$ cat src/rtl/icache_refill_ctrl.sv
// Instruction-cache miss sequencer: stalls fetch on a miss, reads one block
// from memory beat by beat, then writes the assembled block into the cache.
module icache_refill_ctrl #(
    parameter int ADDR_WIDTH     = 64,
    parameter int BLOCK_WIDTH    = 512,
    parameter int MEM_DATA_WIDTH = 64,
    parameter int CNT_WIDTH      = 32
) (
    input  logic                      clk,
    input  logic                      arstn,
    input  logic                      i_fetch_req,
    input  logic [ADDR_WIDTH-1:0]     i_fetch_addr,
    input  logic                      i_cache_hit,
    output logic [ADDR_WIDTH-1:0]     o_cache_addr,
    output logic                      o_cache_we,
    output logic [BLOCK_WIDTH-1:0]    o_cache_block,
    output logic                      o_fetch_stall,
    output logic                      o_mem_req,
    output logic [ADDR_WIDTH-1:0]     o_mem_addr,
    input  logic                      i_mem_ack,
    input  logic                      i_mem_rvalid,
    input  logic [MEM_DATA_WIDTH-1:0] i_mem_rdata,
    output logic [CNT_WIDTH-1:0]      o_miss_count
);

    localparam int BEATS  = BLOCK_WIDTH / MEM_DATA_WIDTH;
    localparam int BEAT_W = (BEATS > 1) ? $clog2(BEATS) : 1;
    localparam int OFF_W  = $clog2(BLOCK_WIDTH / 8);

    typedef enum logic [1:0] {
        IDLE  = 2'd0,
        REQ   = 2'd1,
        FILL  = 2'd2,
        WRITE = 2'd3
    } state_t;

    state_t                   state_q, state_d;
    logic [BEAT_W-1:0]        beat_q, beat_d;
    logic [ADDR_WIDTH-1:0]    miss_addr_q, miss_addr_d;
    logic [BLOCK_WIDTH-1:0]   buf_q, buf_d;
    logic [CNT_WIDTH-1:0]     cnt_q, cnt_d;

    function automatic logic [CNT_WIDTH-1:0] sat_inc(input logic [CNT_WIDTH-1:0] v);
        return (&v) ? v : v + CNT_WIDTH'(1);
    endfunction

    always_ff @(posedge clk or negedge arstn) begin
        if (!arstn) begin
            state_q     <= IDLE;
            beat_q      <= '0;
            miss_addr_q <= '0;
            buf_q       <= '0;
            cnt_q       <= '0;
        end else begin
            state_q     <= state_d;
            beat_q      <= beat_d;
            miss_addr_q <= miss_addr_d;
            buf_q       <= buf_d;
            cnt_q       <= cnt_d;
        end
    end

    always_comb begin
        state_d       = state_q;
        beat_d        = beat_q;
        miss_addr_d   = miss_addr_q;
        buf_d         = buf_q;
        cnt_d         = cnt_q;
        o_cache_addr  = miss_addr_q;
        o_fetch_stall = 1'b1;
        o_mem_req     = 1'b0;
        o_cache_we    = 1'b0;

        case (state_q)
            IDLE: begin
                // The cache lookup follows the live fetch address until a miss is captured.
                o_cache_addr  = i_fetch_addr;
                o_fetch_stall = i_fetch_req & ~i_cache_hit;
                if (i_fetch_req && !i_cache_hit) begin
                    miss_addr_d = i_fetch_addr;
                    cnt_d       = sat_inc(cnt_q);
                    beat_d      = '0;
                    state_d     = REQ;
                end
            end
            REQ: begin
                o_mem_req = 1'b1;
                if (i_mem_ack) begin
                    state_d = FILL;
                end
            end
            FILL: begin
                if (i_mem_rvalid) begin
                    buf_d[beat_q*MEM_DATA_WIDTH +: MEM_DATA_WIDTH] = i_mem_rdata;
                    beat_d = beat_q + BEAT_W'(1);
                    if (beat_q == BEAT_W'(BEATS - 1)) begin
                        state_d = WRITE;
                    end
                end
            end
            WRITE: begin
                o_cache_we = 1'b1;
                state_d    = IDLE;
            end
            default: begin
                state_d = IDLE;
            end
        endcase
    end

    assign o_mem_addr    = {miss_addr_q[ADDR_WIDTH-1:OFF_W], {OFF_W{1'b0}}};
    assign o_cache_block = buf_q;
    assign o_miss_count  = cnt_q;

endmodule

$ cat config.mk
export PLATFORM = ihp-sg13g2
export DESIGN_NAME = icache_refill_ctrl
export DESIGN_NICKNAME = d
export VERILOG_FILES = /design/src/rtl/icache_refill_ctrl.sv
export SDC_FILE = /design/constraint.sdc
export NUM_CORES = 1
export LEC_CHECK = 0
export ABC_AREA = 0
export BUFFER_PORTS_ARGS = -buffer_cell sg13g2_buf_4
export CORE_ASPECT_RATIO = 0.7
export CORE_MARGIN = 20
export CORE_UTILIZATION = 49
export CTS_CLUSTER_DIAMETER = 120
export CTS_CLUSTER_SIZE = 6
export DETAILED_ROUTE_END_ITERATION = 10
export PLACE_DENSITY_LB_ADDON = 0.08
export SETUP_SLACK_MARGIN = 0.15
export SLEW_MARGIN = 20
export SYNTH_ARGS = -nofsm -noshare
export SYNTH_HDL_FRONTEND = slang
export SYNTH_SLANG_ARGS = --single-unit
$ cat constraint.sdc
create_clock -name clk -period 2.4 [get_ports clk]
set_input_delay 0.12 -clock clk [delete_from_list [all_inputs] [get_ports clk]]
set_output_delay 0.12 -clock clk [all_outputs]
set_load 0.005 [all_outputs]
After elaboration in Yosys (flattened, before gate mapping)
Cells that the tools add are included.
- latch bits: 0
- word-level logic and storage cells: 44
- input bits: 134
- memories: 0
- output and inout bits: 675
- bits in registers: 613
- memory bits (read-only): 0
- memory bits (writable): 0
- $lt $le $gt $ge: 0
- $mul: 0
- mux-type cells: 13
- equality and inequality tests: 8
- $add $sub $neg: 3
- reduce and logical (&&, ||, !) cells: 10
- bitwise operators: 3
- shift-type cells: 2
- divide/modulo/power cells: 0
- operators with widths (cell ; count):
    $bwmux 512 ; 1
    $shift 64x34->512 const A ; 1
    $shiftx 64x34->512 ; 1
    $mux 64 ; 1
    $neg 9->34 ; 1
    $add 32x1->32 const B ; 1
    $reduce_and 32->1 ; 1
    $mux 2 ; 4
    $ne 2x2->1 const B ; 4
    $pmux 2 s4 ; 1
    $mux 3 ; 2
    $pmux 3 s2 ; 1
    $reduce_and 3->1 ; 2
    $eq 2x2->1 const B ; 2
    $reduce_and 2->1 ; 2
    $reduce_and 4->1 ; 1
    $add 3x1->3 const B ; 1
    $eq 3x3->1 const B ; 1
    $mux 1 ; 3
    $eq 2x1->1 const B ; 1
    $logic_not 2->1 ; 1
    $not 1->1 ; 2
    $reduce_bool 2->1 ; 1
    $and 1x1->1 ; 1
    2 further kinds ; 2

Logic depth before layout (Yosys ltp)
Gate-level depths: netlist of run 1.
- word-level depth: 4
- depth in mapped cells: 9
- mapped depth without buffers: 5

Worst setup path before layout of run 1
Ideal clock, no wire load.
- path type: register to register
- from: reg state_q[0]
- to: reg cnt_q[21], in the netlist o_miss_count[21]
- setup slack: 1102 ps
- data required time: 2282 ps
- path buffers: 4
- clock period less this slack: 1298 ps
- cell stages (with the launch flop): 10
- library setup time: 118 ps
- arrival time: 1180 ps
- cell sequence: dfrbpq_1 -> buf_8 -> or2_1 -> buf_4 -> nor4_2 -> buf_8 -> and3_2 -> buf_8 -> nand4_1 -> mux2_1
- cells in the longest elaborated chain, start to end: 2
- ends and longest elaborated chain (what ; line ; RTL):
    start, declared ; 37 ; state_t state_q, state_d;
    start signal, assigned ; 55 ; state_q <= state_d;
    $logic_not 2->1 ; 74 ; case (state_q)
    $reduce_and 3->1 (no source line) ; -- ;
    end signal, assigned ; 59 ; cnt_q <= cnt_d;
    end, declared ; 41 ; logic [CNT_WIDTH-1:0] cnt_q, cnt_d;
Every way passes these cells.
A chain may end at the register's enable or synchronous reset.

Worst setup path in the final report of run 1
- from: reg state_q[0]
- to: out o_cache_addr[51]
- cells in the longest elaborated chain, start to end: 2
- ends and longest elaborated chain (what ; line ; RTL):
    $logic_not 2->1 ; 74 ;
    $mux 64 ; 74 ;
    end, declared ; 14 ; output logic [ADDR_WIDTH-1:0] o_cache_addr,
Every way passes these cells.

==> results.toml, run 1 <==
[pwr]
finalPower_mw = 38.5
p_leak_nw = 2340
irDropWorstVdd_v = 0.0134
power.density_nw_per_um2 = 596

[clocking]
insertion_delay_ns = 0.34
h-tree-depth = 4
clock-sinks = 613
cts_made_buffers = 120
tritoncts = "done"
clk_pin_slew_ns = 0.02
ctsLongestPathBuffers = 3
root_buffer = "buf_16"

[min_path]
hp-class = "input port to flip-flop"

[job]
maxCapViolations = 0

[synth]
synth-compound-area-share_pct = 0.338
syn_area_per_cell_um2 = 27.9
syn_area_um2 = 45600
synth.distinct_cells = 32
seq_area_frac_synth_pct = 65.9
yosys.area_share.simple_pct = 2.21
synth_mux_area_share_pct = 25.6
ys_seq_elements = 613
synth_xor_xnor_area_share_pct = 0.669
synth_comb_area_leader = "multiplexers"
synth_cells = 1633
ys_warn_count = 1

[sta]
fmax_mhz = 508
finClkSkew_ns = 0.00893
min_period_over_period_pct = 82.1
tightest_slew_ns = 0.357
tns_ns = 0
finalSetupViolCount = 0
rsz0062_at_grt = "false"
slew_violations = 0
post-route-min-period_ns = 1.97
hold_violations = 0
setup_ws_ns = 0.430
drv_fanout = 1
max_slew_margin_pct = 85.8

[route]
drc = 0
dr.pass1.iters = 5
vias_per_cell = 6.31
final_antenna_net_count = 0
drt_iter0_drc = 904
wl_um = 123000
vias = 17057
post_drt_wl_per_cell_um = 45.4

[setup_path]
worstPathCellList = "or2_1 > buf_1 > buf_1 > buf_1 > mux2_1 > buf_4"
crit_arrival_ns = 1.85
max_stage_delay_ns = 0.27
critPathSlowestCell = "buf_1"
crit_family = "buffers and inverters"
critPathRequiredTime_ns = 2.28
path_max_fanout = 8
cp-start-kind = "flip-flop"
end_kind = "output pin"
worst-path-buf-inv = 4
crit_top_cell = "buf_1"
path_class = "flip-flop to output pin"

[place]
hpwl_um = 96900
dpl-instance-area_um2 = 56600
gp_congestion = 0.607
place_ws_ns = 0.673
port-buffer-count = 802
place_inst = 2442

[global_routing]
antenna_found_initial = 0
grtUsagemetal2_pct = 34.2
grt_pass1_vias = 18579
grt.metal4_usage_pct = 0.241
grt_max_degree = 17
grt_use_total_pct = 12.9
gr-usage-metal3_pct = 19.0
grt_pass1_wl_um = 171000
overflow = 0
top_usage_layer = "Metal2"

[die]
dieArea_um2 = 119000
ios = 809
initial_core_util_pct = 50.2
rows = 66
die_h_um = 295
die_x_um = 404
tapCellCount = 0
fp.coreArea_um2 = 90800

[final_layout]
layout.nets = 2827
fin_area_um2 = 64600
drive_above_1_share_pct = 35.8
fillers = 3542
stdcell_count = 2702
num_antenna_cells = 0
area_delta_synth_final_pct = 41.8

[outcome]
status = "complete, but fails checks"
violations = "fanout limit"
-- registers in the layout, indices dropped and copies added, names as in the netlist --
register       cells
o_cache_block    512
miss_addr_q       64
o_miss_count      32
beat_q             3
state_q            2
-- cell type report --
class	count	area [um2]	area share, %
multi-input cells	784	13200	20.4
flip-flops and latches	613	30000	46.5
inverters	14	76.2	0.118
tie cells	6	43.5	0.0674
clock inverters	2	16.3	0.0253
repair buffers	1154	15400	23.9
clock buffers	129	5850	9.06
-- report_power, final --
part / internal [mW] / switching (mW) / total, mW
Sequential: 17.9 / 1.33 / 19.2
Clock: 7.78 / 3.40 / 11.2
Combinational: 5.26 / 2.85 / 8.11
Total: 30.9 / 7.58 / 38.5
-- path summary, 6_finish.rpt --
kind | start | endpoint | slack, ns | cells after the start
setup / recovery | state_q[0]$_DFFE_PN0P_ | o_cache_addr[51] | 0.43 | 6
min in group asynchronous | arstn | o_cache_block[300]$_DFFE_PN0P_ | 0.19 | 2
hold / removal | i_mem_rvalid | beat_q[0]$_DFFE_PN0P_ | 0.09 | 4
max in group asynchronous | arstn | miss_addr_q[25]$_DFFE_PN0P_ | 1.40 | 5
setup reg to reg | state_q[1]$_DFFE_PN0P_ | o_cache_block[175]$_DFFE_PN0P_ | 0.69 | 6
hold reg to reg | o_miss_count[13]$_DFFE_PN0P_ | o_miss_count[13]$_DFFE_PN0P_ | 0.30 | 1
-- synthesized netlist by cell type --
master,count,area (um2)
a21o_1,1,12.7
a21oi_1,5,45.4
a22oi_1,3,32.5
and2_1,10,90.7
and3_1,1,12.7
and3_2,1,12.7
and4_1,3,43.5
buf_1,140,1020
buf_2,18,163
buf_4,41,595
buf_8,22,519
dfrbpq_1,613,30000
inv_1,14,76.2
mux2_1,644,11700
nand2_1,15,109
nand2b_1,3,27.2
nand3_1,12,109
nand3b_1,1,12.7
nand4_1,16,174
nor2_1,13,94.3
nor2_2,1,10.9
nor2b_1,6,54.4
nor2b_2,1,12.7
nor3_1,9,81.6
nor4_1,4,43.5
nor4_2,4,87.1
o21ai_1,7,63.5
or2_1,2,18.1
or4_1,1,14.5
tielo,1,7.26
xnor2_1,17,247
xor2_1,4,58.1
-- what timing repair did --
item / in CTS / in global routing
setup buffers: 0 / 0
resized for setup: 0 / 0
endpoints found under the hold margin: 562 / 0
hold buffers: 129 / 0
-- layer usage --
metal,up-vias,wire length (um)
Metal3,271,49600
Metal1,8250,-
Metal2,8536,70300
Metal5,-,0
Metal4,0,2840
-- stage by stage --
| stage | hold WS, ns | util, % |
|---|---|---|
| 3_5_place_dp | 0.303 | 62.4 |
| 5_1_grt | 0.0686 | 71.2 |
| 3_3_place_gp | 0.286 | 62.4 |
| 6_report | 0.0934 | 71.2 |
| 4_1_cts | 0.0626 | 71.2 |
| 2_1_floorplan | 0.217 | - |
-- logic make-up (layout without fill, tap and decap cells) --
| group | Yosys count | after routing |
|---|---|---|
| other | 1 | 6 |
| XOR/XNOR | 21 | 21 |
| multiplexers | 644 | 644 |
| flip-flops | 613 | 613 |
| AND/OR/NAND/NOR | 103 | 103 |
| AO/OA/AOI/OAI | 16 | 16 |
| buffers and inverters | 235 | 1299 |
-- cell usage in the layout, fill, tap and decap left out --
master         count
a21o_1             1
a21oi_1            5
a22oi_1            3
and2_1            10
and3_1             1
and3_2             1
and4_1             3
buf_1            195
buf_16           129
buf_2             26
buf_4            804
dfrbpq_1         613
dlygate4sd3_1    129
inv_1             15
inv_4              1
mux2_1           644
nand2_1           15
nand2b_1           3
nand3_1           12
nand3b_1           1
nand4_1           16
nor2_1            13
nor2_2             1
nor2b_1            6
nor2b_2            1
nor3_1             9
nor4_1             4
nor4_2             4
o21ai_1            7
or2_1              2
or4_1              1
tielo              6
xnor2_1           17
xor2_1             4
-- worst reg2reg max path: cells and delay by family, from the launching register on --
family | cells | stage delay (ns)
mux | 1 | 0.23
simple gates | 2 | 0.32
flops | 1 | 0.22
buf+inv | 3 | 0.84
(Power assumes the default switching activity.)
==> inputs of run 2 (changes only) <==
==> constraint.sdc (replaced) <==
create_clock -name clk -period 2.1 [get_ports clk]
set_input_delay 0.105 -clock clk [delete_from_list [all_inputs] [get_ports clk]]
set_output_delay 0.105 -clock clk [all_outputs]
set_load 0.005 [all_outputs]
==> run 2 against run 1 <==
  * The flow still finishes with violations (fanout limit)
  * Sequential share of layout area is 0.12 points lower
  * Total power grew 14%
  * Combinational power increased by 14%
  * Critical path depth is the same
  * Clock skew increased by 0.013 ns
  * Register-to-register slack got worse by 0.28 ns
  * Routed wire length fell by 0.34%
  * Critical endpoint is now o_cache_addr[9]
  * Global-route usage barely moved
==> results.toml, run 2 (same netlist as run 1, synthesis figures left out) <==
[final_layout]
area_delta_synth_final_pct = 42.1
final_cell_mix = "807 x buf_4, 644 x mux2_1, 613 x dfrbpq_1, 186 x buf_1"
final_util_pct = 71.3
final_common_cell = "buf_4"
num_antenna_cells = 0
layout.nets = 2833
stdcell_count = 2708
largest_reg_flops = 512
drive_above_1_share_pct = 36.3

[pwr]
p_switching_mw = 8.66
combPwrFrac_pct = 21.0
irDropWorstVdd_v = 0.0185
finalPower_mw = 44.0
p_leak_nw = 2350
power.density_nw_per_um2 = 680
clockPowerShare_pct = 29.0
p_int_mw = 35.4
swShare_pct = 19.7
pwr-share-seq_pct = 49.9

[setup_path]
path_max_fanout = 8
end_kind = "output pin"
reg2reg_from = "state_q[0]$_DFFE_PN0P_"
crit_family = "buffers and inverters"
crit_top_cell = "buf_1"
worstPathCellList = "or2_2 > buf_1 > buf_1 > buf_2 > mux2_1 > buf_4"
worst-path-buf-inv = 4
regToRegSetupSlack_ns = 0.41
critPathSlowestCell = "dfrbpq_1"
cp-start-kind = "flip-flop"
r2r_end = "o_cache_block[275]$_DFFE_PN0P_"
path_class = "flip-flop to output pin"
critPathRequiredTime_ns = 2.00
max_stage_delay_ns = 0.24
reg2reg_depth = 6
crit_arrival_ns = 1.71

[clocking]
cts_made_buffers = 120
tritoncts = "done"
clk_pin_slew_ns = 0.02
root_buffer = "buf_16"
ctsLongestPathBuffers = 3
h-tree-depth = 4
clock-sinks = 613
insertion_delay_ns = 0.35
cts_setup_buffers = 0

[route]
dr.pass1.iters = 4
vias_per_cell = 6.31
final_antenna_net_count = 0
drc = 0
post_drt_wl_per_cell_um = 45.1
wl_um = 122000
vias = 17081
drt_iter0_drc = 893

[min_path]
hp-start = "i_mem_rvalid"
hold_path_depth = 4
hp-class = "input port to flip-flop"
holdPathEnd = "beat_q[0]$_DFFE_PN0P_"

[place]
gp_congestion = 0.604
port-buffer-count = 802
place_inst = 2448
hpwl_um = 96400

[sta]
min_period_over_period_pct = 86.2
finalSetupViolCount = 0
hold_violations = 0
tns_ns = 0
post-route-min-period_ns = 1.81
slew_violations = 0
tightest_slew_ns = 0.354
drv_fanout = 1
fmax_mhz = 552
rsz0062_at_grt = "false"
finClkSkew_ns = 0.0224
whs_ns = 0.0513
max_slew_margin_pct = 85.9

[die]
dieArea_um2 = 119000
fp.coreArea_um2 = 90800
die_x_um = 404
tapCellCount = 0
die_h_um = 295
rows = 66
initial_core_util_pct = 50.2
ios = 809

[global_routing]
antenna_found_initial = 0
grt_pass1_vias = 18564
overflow = 0
grt_pass1_wl_um = 171000
grt_use_total_pct = 12.9
grt_max_degree = 17

[job]
maxCapViolations = 0

[outcome]
status = "complete, but fails checks"
violations = "fanout limit"
-- run 2: cell type report --
type                       instances  area (um2)
sequential                       613       30000
fill                            3500       26000
clock inverter                     2        16.3
tie                                6        43.5
multi-input combinational        784       13200
clock buffer                     129        5850
inverter                          14        76.2
timing repair buffer            1160       15600
-- run 2: layer usage --
layer / share of wire (%) / wire length, um / up-vias / global-route usage [%]
Metal1: - / - / 8265 / -
Metal2: 58 / 70900 / 8545 / 34.7
Metal3: 40 / 48400 / 268 / 18.5
Metal4: 2.4 / 2910 / 3 / 0.305
Metal5: 0.011 / 14 / - / 0
-- run 2: power groups by stage --
stage	clock [mW]	combinational, mW	sequential [mW]
after CTS	12.8	9.31	22.0
after floorplan	0	3.39	21.5
after detailed placement	0	9.11	22.1
after global placement	0	9.02	22.0
after global routing	13.2	9.79	22.2
final	12.8	9.25	22.0
-- run 2: worst min-delay path, stage by stage --
cell and delay, ns:
buf_4 0.08, o21ai_1 0.06, a22oi_1 0.07, inv_1 0.03
-- run 2: timing repair --
| item | 4_1_cts | 5_1_grt |
|---|---|---|
| hold endpoints to repair | 578 | 0 |
| gates resized for setup | 3 | 1 |
| cloned | 0 | 0 |
| endpoints found under the setup margin | 16 | 16 |
| hold buffers | 129 | 0 |
-- run 2: metrics by stage --
stage / setup slack, ns / instance area (um2)
final: 0.290 / 64800
after global routing: 0.162 / 64800
after CTS: 0.184 / 64800
after detailed placement: 0.358 / 56800
after global placement: 0.488 / 56800
after floorplan: 0.802 / 45600
-- run 2: how the worst max path moves through the flow --
stage	start	to	slack, ns	cells after the start
2_1_floorplan	state_q[0]$_DFFE_PN0P_	o_miss_count[21]$_DFFE_PN0P_	0.80	9
3_3_place_gp	i_mem_rvalid	o_cache_block[285]$_DFFE_PN0P_	0.49	7
3_5_place_dp	i_mem_rvalid	o_cache_block[287]$_DFFE_PN0P_	0.36	7
4_1_cts	state_q[1]$_DFFE_PN0P_	o_cache_addr[29]	0.18	6
5_1_grt	state_q[1]$_DFFE_PN0P_	o_cache_addr[23]	0.16	6
6_report	state_q[1]$_DFFE_PN0P_	o_cache_addr[9]	0.29	6
==> inputs of run 3 (changes only) <==
--- a/config.mk
+++ b/config.mk
@@ -5,7 +5,7 @@
 export SDC_FILE = /design/constraint.sdc
 export NUM_CORES = 1
 export LEC_CHECK = 0
-export ABC_AREA = 0
+export ABC_AREA = 1
 export BUFFER_PORTS_ARGS = -buffer_cell sg13g2_buf_4
 export CORE_ASPECT_RATIO = 0.7
 export CORE_MARGIN = 20
==> run 3 against run 2 <==
  * The run still ends with fanout limit unresolved
  * Maximum frequency fell by 6.8%
  * Clock-buffer cell count stayed put
  * First-iteration DRC count grew 67%
  * Critical endpoint is now o_miss_count[30]$_DFFE_PN0P_
  * Synthesized cell count grew 48%
  * Largest power group unchanged
  * Highest routed layer is now Metal4
  * Total power rose by 13%
  * Routed wire length is 7.9% higher
  * Utilization is 1.6 points higher
  * Sequential cell count did not move
  * Synthesized area shrank 2.9%
  * Clock power is essentially flat
  * Cell area down 0.63%
==> results.toml, run 3 <==
[setup_path]
path_class = "flip-flop to flip-flop"
path_max_fanout = 4
critPathSlowestCell = "nand4_1"
worst-path-buf-inv = 3
regToRegSetupSlack_ns = 0.16
reg2reg_from = "state_q[0]$_DFFE_PN0P_"
cp-start-kind = "flip-flop"
end_kind = "flip-flop"
reg2reg_depth = 15
crit_family = "simple AND/OR/NAND/NOR gates"
crit_arrival_ns = 2.16
r2r_end = "o_miss_count[30]$_DFFE_PN0P_"
critPathRequiredTime_ns = 2.31
worstPathCellList = "inv_4 > nand2_2 > nor2_2 > inv_2 > nor3_2 > inv_2 > nor3_2 > nand4_1 > nor3_2 > nand4_1 > nor3_2 > nand3_1 > nor3_2 > nor2b_1 > nor2_1"
crit_top_cell = "nor3_2"
max_stage_delay_ns = 0.21

[clocking]
clk_pin_slew_ns = 0.02
insertion_delay_ns = 0.34
ctsLongestPathBuffers = 3
clock-sinks = 613
tritoncts = "done"
cts_made_buffers = 120
root_buffer = "buf_16"
h-tree-depth = 4

[global_routing]
antenna_found_initial = 0
grt_pass1_vias = 21617
grt_max_degree = 17
overflow = 0
grt_use_total_pct = 14.1
grt_pass1_wl_um = 185000

[route]
wl_um = 132000
vias_per_cell = 6.21
drt_iter0_drc = 1488
vias = 22210
drc = 0
dr.pass1.iters = 4
final_antenna_net_count = 0
post_drt_wl_per_cell_um = 36.9

[pwr]
clockPowerShare_pct = 25.7
power.density_nw_per_um2 = 772
irDropWorstVdd_v = 0.00967
combPwrFrac_pct = 25.0
swShare_pct = 23.4
p_switching_mw = 11.6
pwr-share-seq_pct = 49.3
p_int_mw = 38.1
finalPower_mw = 49.7
p_leak_nw = 2140

[synth]
synth_cells = 2411
synth.most_common_cell = "dfrbpq_1"
syn_area_um2 = 44300
synth.distinct_cells = 23
yosysTopAreaCell = "dfrbpq_1"
yosys.area.top_type_share_pct = 67.9
ys_seq_elements = 613
ys_warn_count = 1
ys_top_cells_by_count = "613 x dfrbpq_1, 374 x nand2_1, 339 x o21ai_1, 331 x nor2_1, 313 x a21oi_1"
synthFlopType = "dfrbpq_1"
syn_area_per_cell_um2 = 18.4
synth.area.top_cells = "dfrbpq_1 68%, o21ai_1 6.9%, a21oi_1 6.4%"
seq_area_frac_synth_pct = 67.9

[final_layout]
drive_above_1_share_pct = 27.9
largest_reg_flops = 512
final_cell_mix = "807 x buf_4, 610 x dfrbpq_1, 371 x nand2_1, 339 x o21ai_1, 330 x nor2_1"
num_antenna_cells = 0
area_delta_synth_final_pct = 45.4
layout.nets = 3700
final_util_pct = 72.9
final_common_cell = "buf_4"

[place]
gp_congestion = 0.580
port-buffer-count = 802
hpwl_um = 105000

[sta]
fmax_mhz = 515
whs_ns = 0.0620
tightest_slew_ns = 0.297
post-route-min-period_ns = 1.94
finClkSkew_ns = 0.0100
min_period_over_period_pct = 92.5
hold_violations = 0
drv_fanout = 1
max_slew_margin_pct = 88.2
finalSetupViolCount = 0
rsz0062_at_grt = "true"
slew_violations = 0

[die]
die_h_um = 291
ios = 809
tapCellCount = 0
initial_core_util_pct = 50.2
die_x_um = 399
rows = 65
fp.coreArea_um2 = 88200
dieArea_um2 = 116000

[outcome]
violations = "fanout limit"
status = "complete, but fails checks"

[job]
maxCapViolations = 0

[min_path]
hp-class = "input port to flip-flop"
hold_path_depth = 4
hp-start = "i_mem_rvalid"
holdPathEnd = "beat_q[1]$_DFFE_PN0P_"
[run 3: cell count changes after synthesis, sizes merged, moves of 4 or more]
| cell | before | now |
|---|---|---|
| a21oi | 5 | 313 |
| and2 | 10 | 1 |
| buf | 221 | 212 |
| inv | 14 | 163 |
| mux2 | 644 | 0 |
| nand2 | 15 | 375 |
| nand4 | 16 | 6 |
| nor2 | 14 | 332 |
| nor4 | 8 | 0 |
| o21ai | 7 | 339 |
| xnor2 | 17 | 13 |
| xor2 | 4 | 8 |
[run 3: worst max path at each step]
stage,slack [ns],cells after the start,end,startpoint
after floorplan,0.27,16,o_miss_count[30]$_DFFE_PN0P_,o_miss_count[5]$_DFFE_PN0P_
after global placement,0.06,15,o_miss_count[30]$_DFFE_PN0P_,state_q[1]$_DFFE_PN0P_
after detailed placement,-0.02,15,o_miss_count[30]$_DFFE_PN0P_,state_q[1]$_DFFE_PN0P_
after CTS,0.14,14,o_miss_count[30]$_DFFE_PN0P_,o_miss_count[5]$_DFFE_PN0P_
after global routing,-0.004,15,o_miss_count[30]$_DFFE_PN0P_,state_q[0]$_DFFE_PN0P_
final,0.16,15,o_miss_count[30]$_DFFE_PN0P_,state_q[0]$_DFFE_PN0P_
[run 3: stage by stage]
step                      area, um2  setup slack (ns)  TNS [ns]  cells
after floorplan               44300             0.271         0   2416
after global placement        57000            0.0631         0   3349
after detailed placement      57000           -0.0187   -0.0187   3349
after CTS                     64200             0.141         0   3565
after global routing          64400          -0.00377  -0.00377   3575
final                         64400             0.157         0   3575
[run 3: power by group through the flow]
stage	registers (mW)	logic, mW	clock network, mW
floorplan	23.9	3.40	0
global placement	24.4	12.0	0
detailed placement	24.5	12.2	0
CTS	24.5	12.4	12.8
global route	24.8	13.4	13.2
finish	24.5	12.4	12.8
[run 3: cell type report]
type	count	area, um2
sequential	613	30000
inverter	163	902
clock buffer	129	5850
clock inverter	2	16.3
multi-input combinational	1422	11800
fill	3643	23900
tie	6	43.5
timing repair buffer	1240	15700
[run 3: logic make-up (layout without fill, tap and decap cells)]
family,Yosys count,in the layout,synth area share (%)
and+or+nand+nor,746,746,12.5
AOI/OAI and AO/OA,655,655,13.4
DFF,613,613,67.9
buffers and inverters,375,1534,5.50
xor gates and xnor gates,21,21,0.689
other,1,6,0.0164
[run 3: metal layers]
| layer | wire length (um) | global-route usage [%] | part of all wire [%] | up-vias |
|---|---|---|---|---|
| Metal1 | - | - | - | 10584 |
| Metal4 | 6720 | 0.813 | 5.1 | 0 |
| Metal5 | 0 | 0 | 0 | - |
| Metal3 | 50400 | 19.4 | 38 | 685 |
| Metal2 | 74800 | 38.2 | 57 | 10941 |
[run 3: what timing repair did]
item                                   4_1_cts  5_1_grt
hold buffers                                78        0
resized for setup                            2       21
endpoints found under the hold margin       79        0
setup endpoints to repair                  100      192
pin swaps                                    5       11
setup buffers                                7       10
[run 3: tightest hold or removal path, delay by kind of cell]
| kind | cells | cell delay (ns) |
|---|---|---|
| buffers and inverters | 1 | 0.06 |
| and+or+nand+nor | 2 | 0.13 |
| AOI/OAI and AO/OA | 1 | 0.07 |
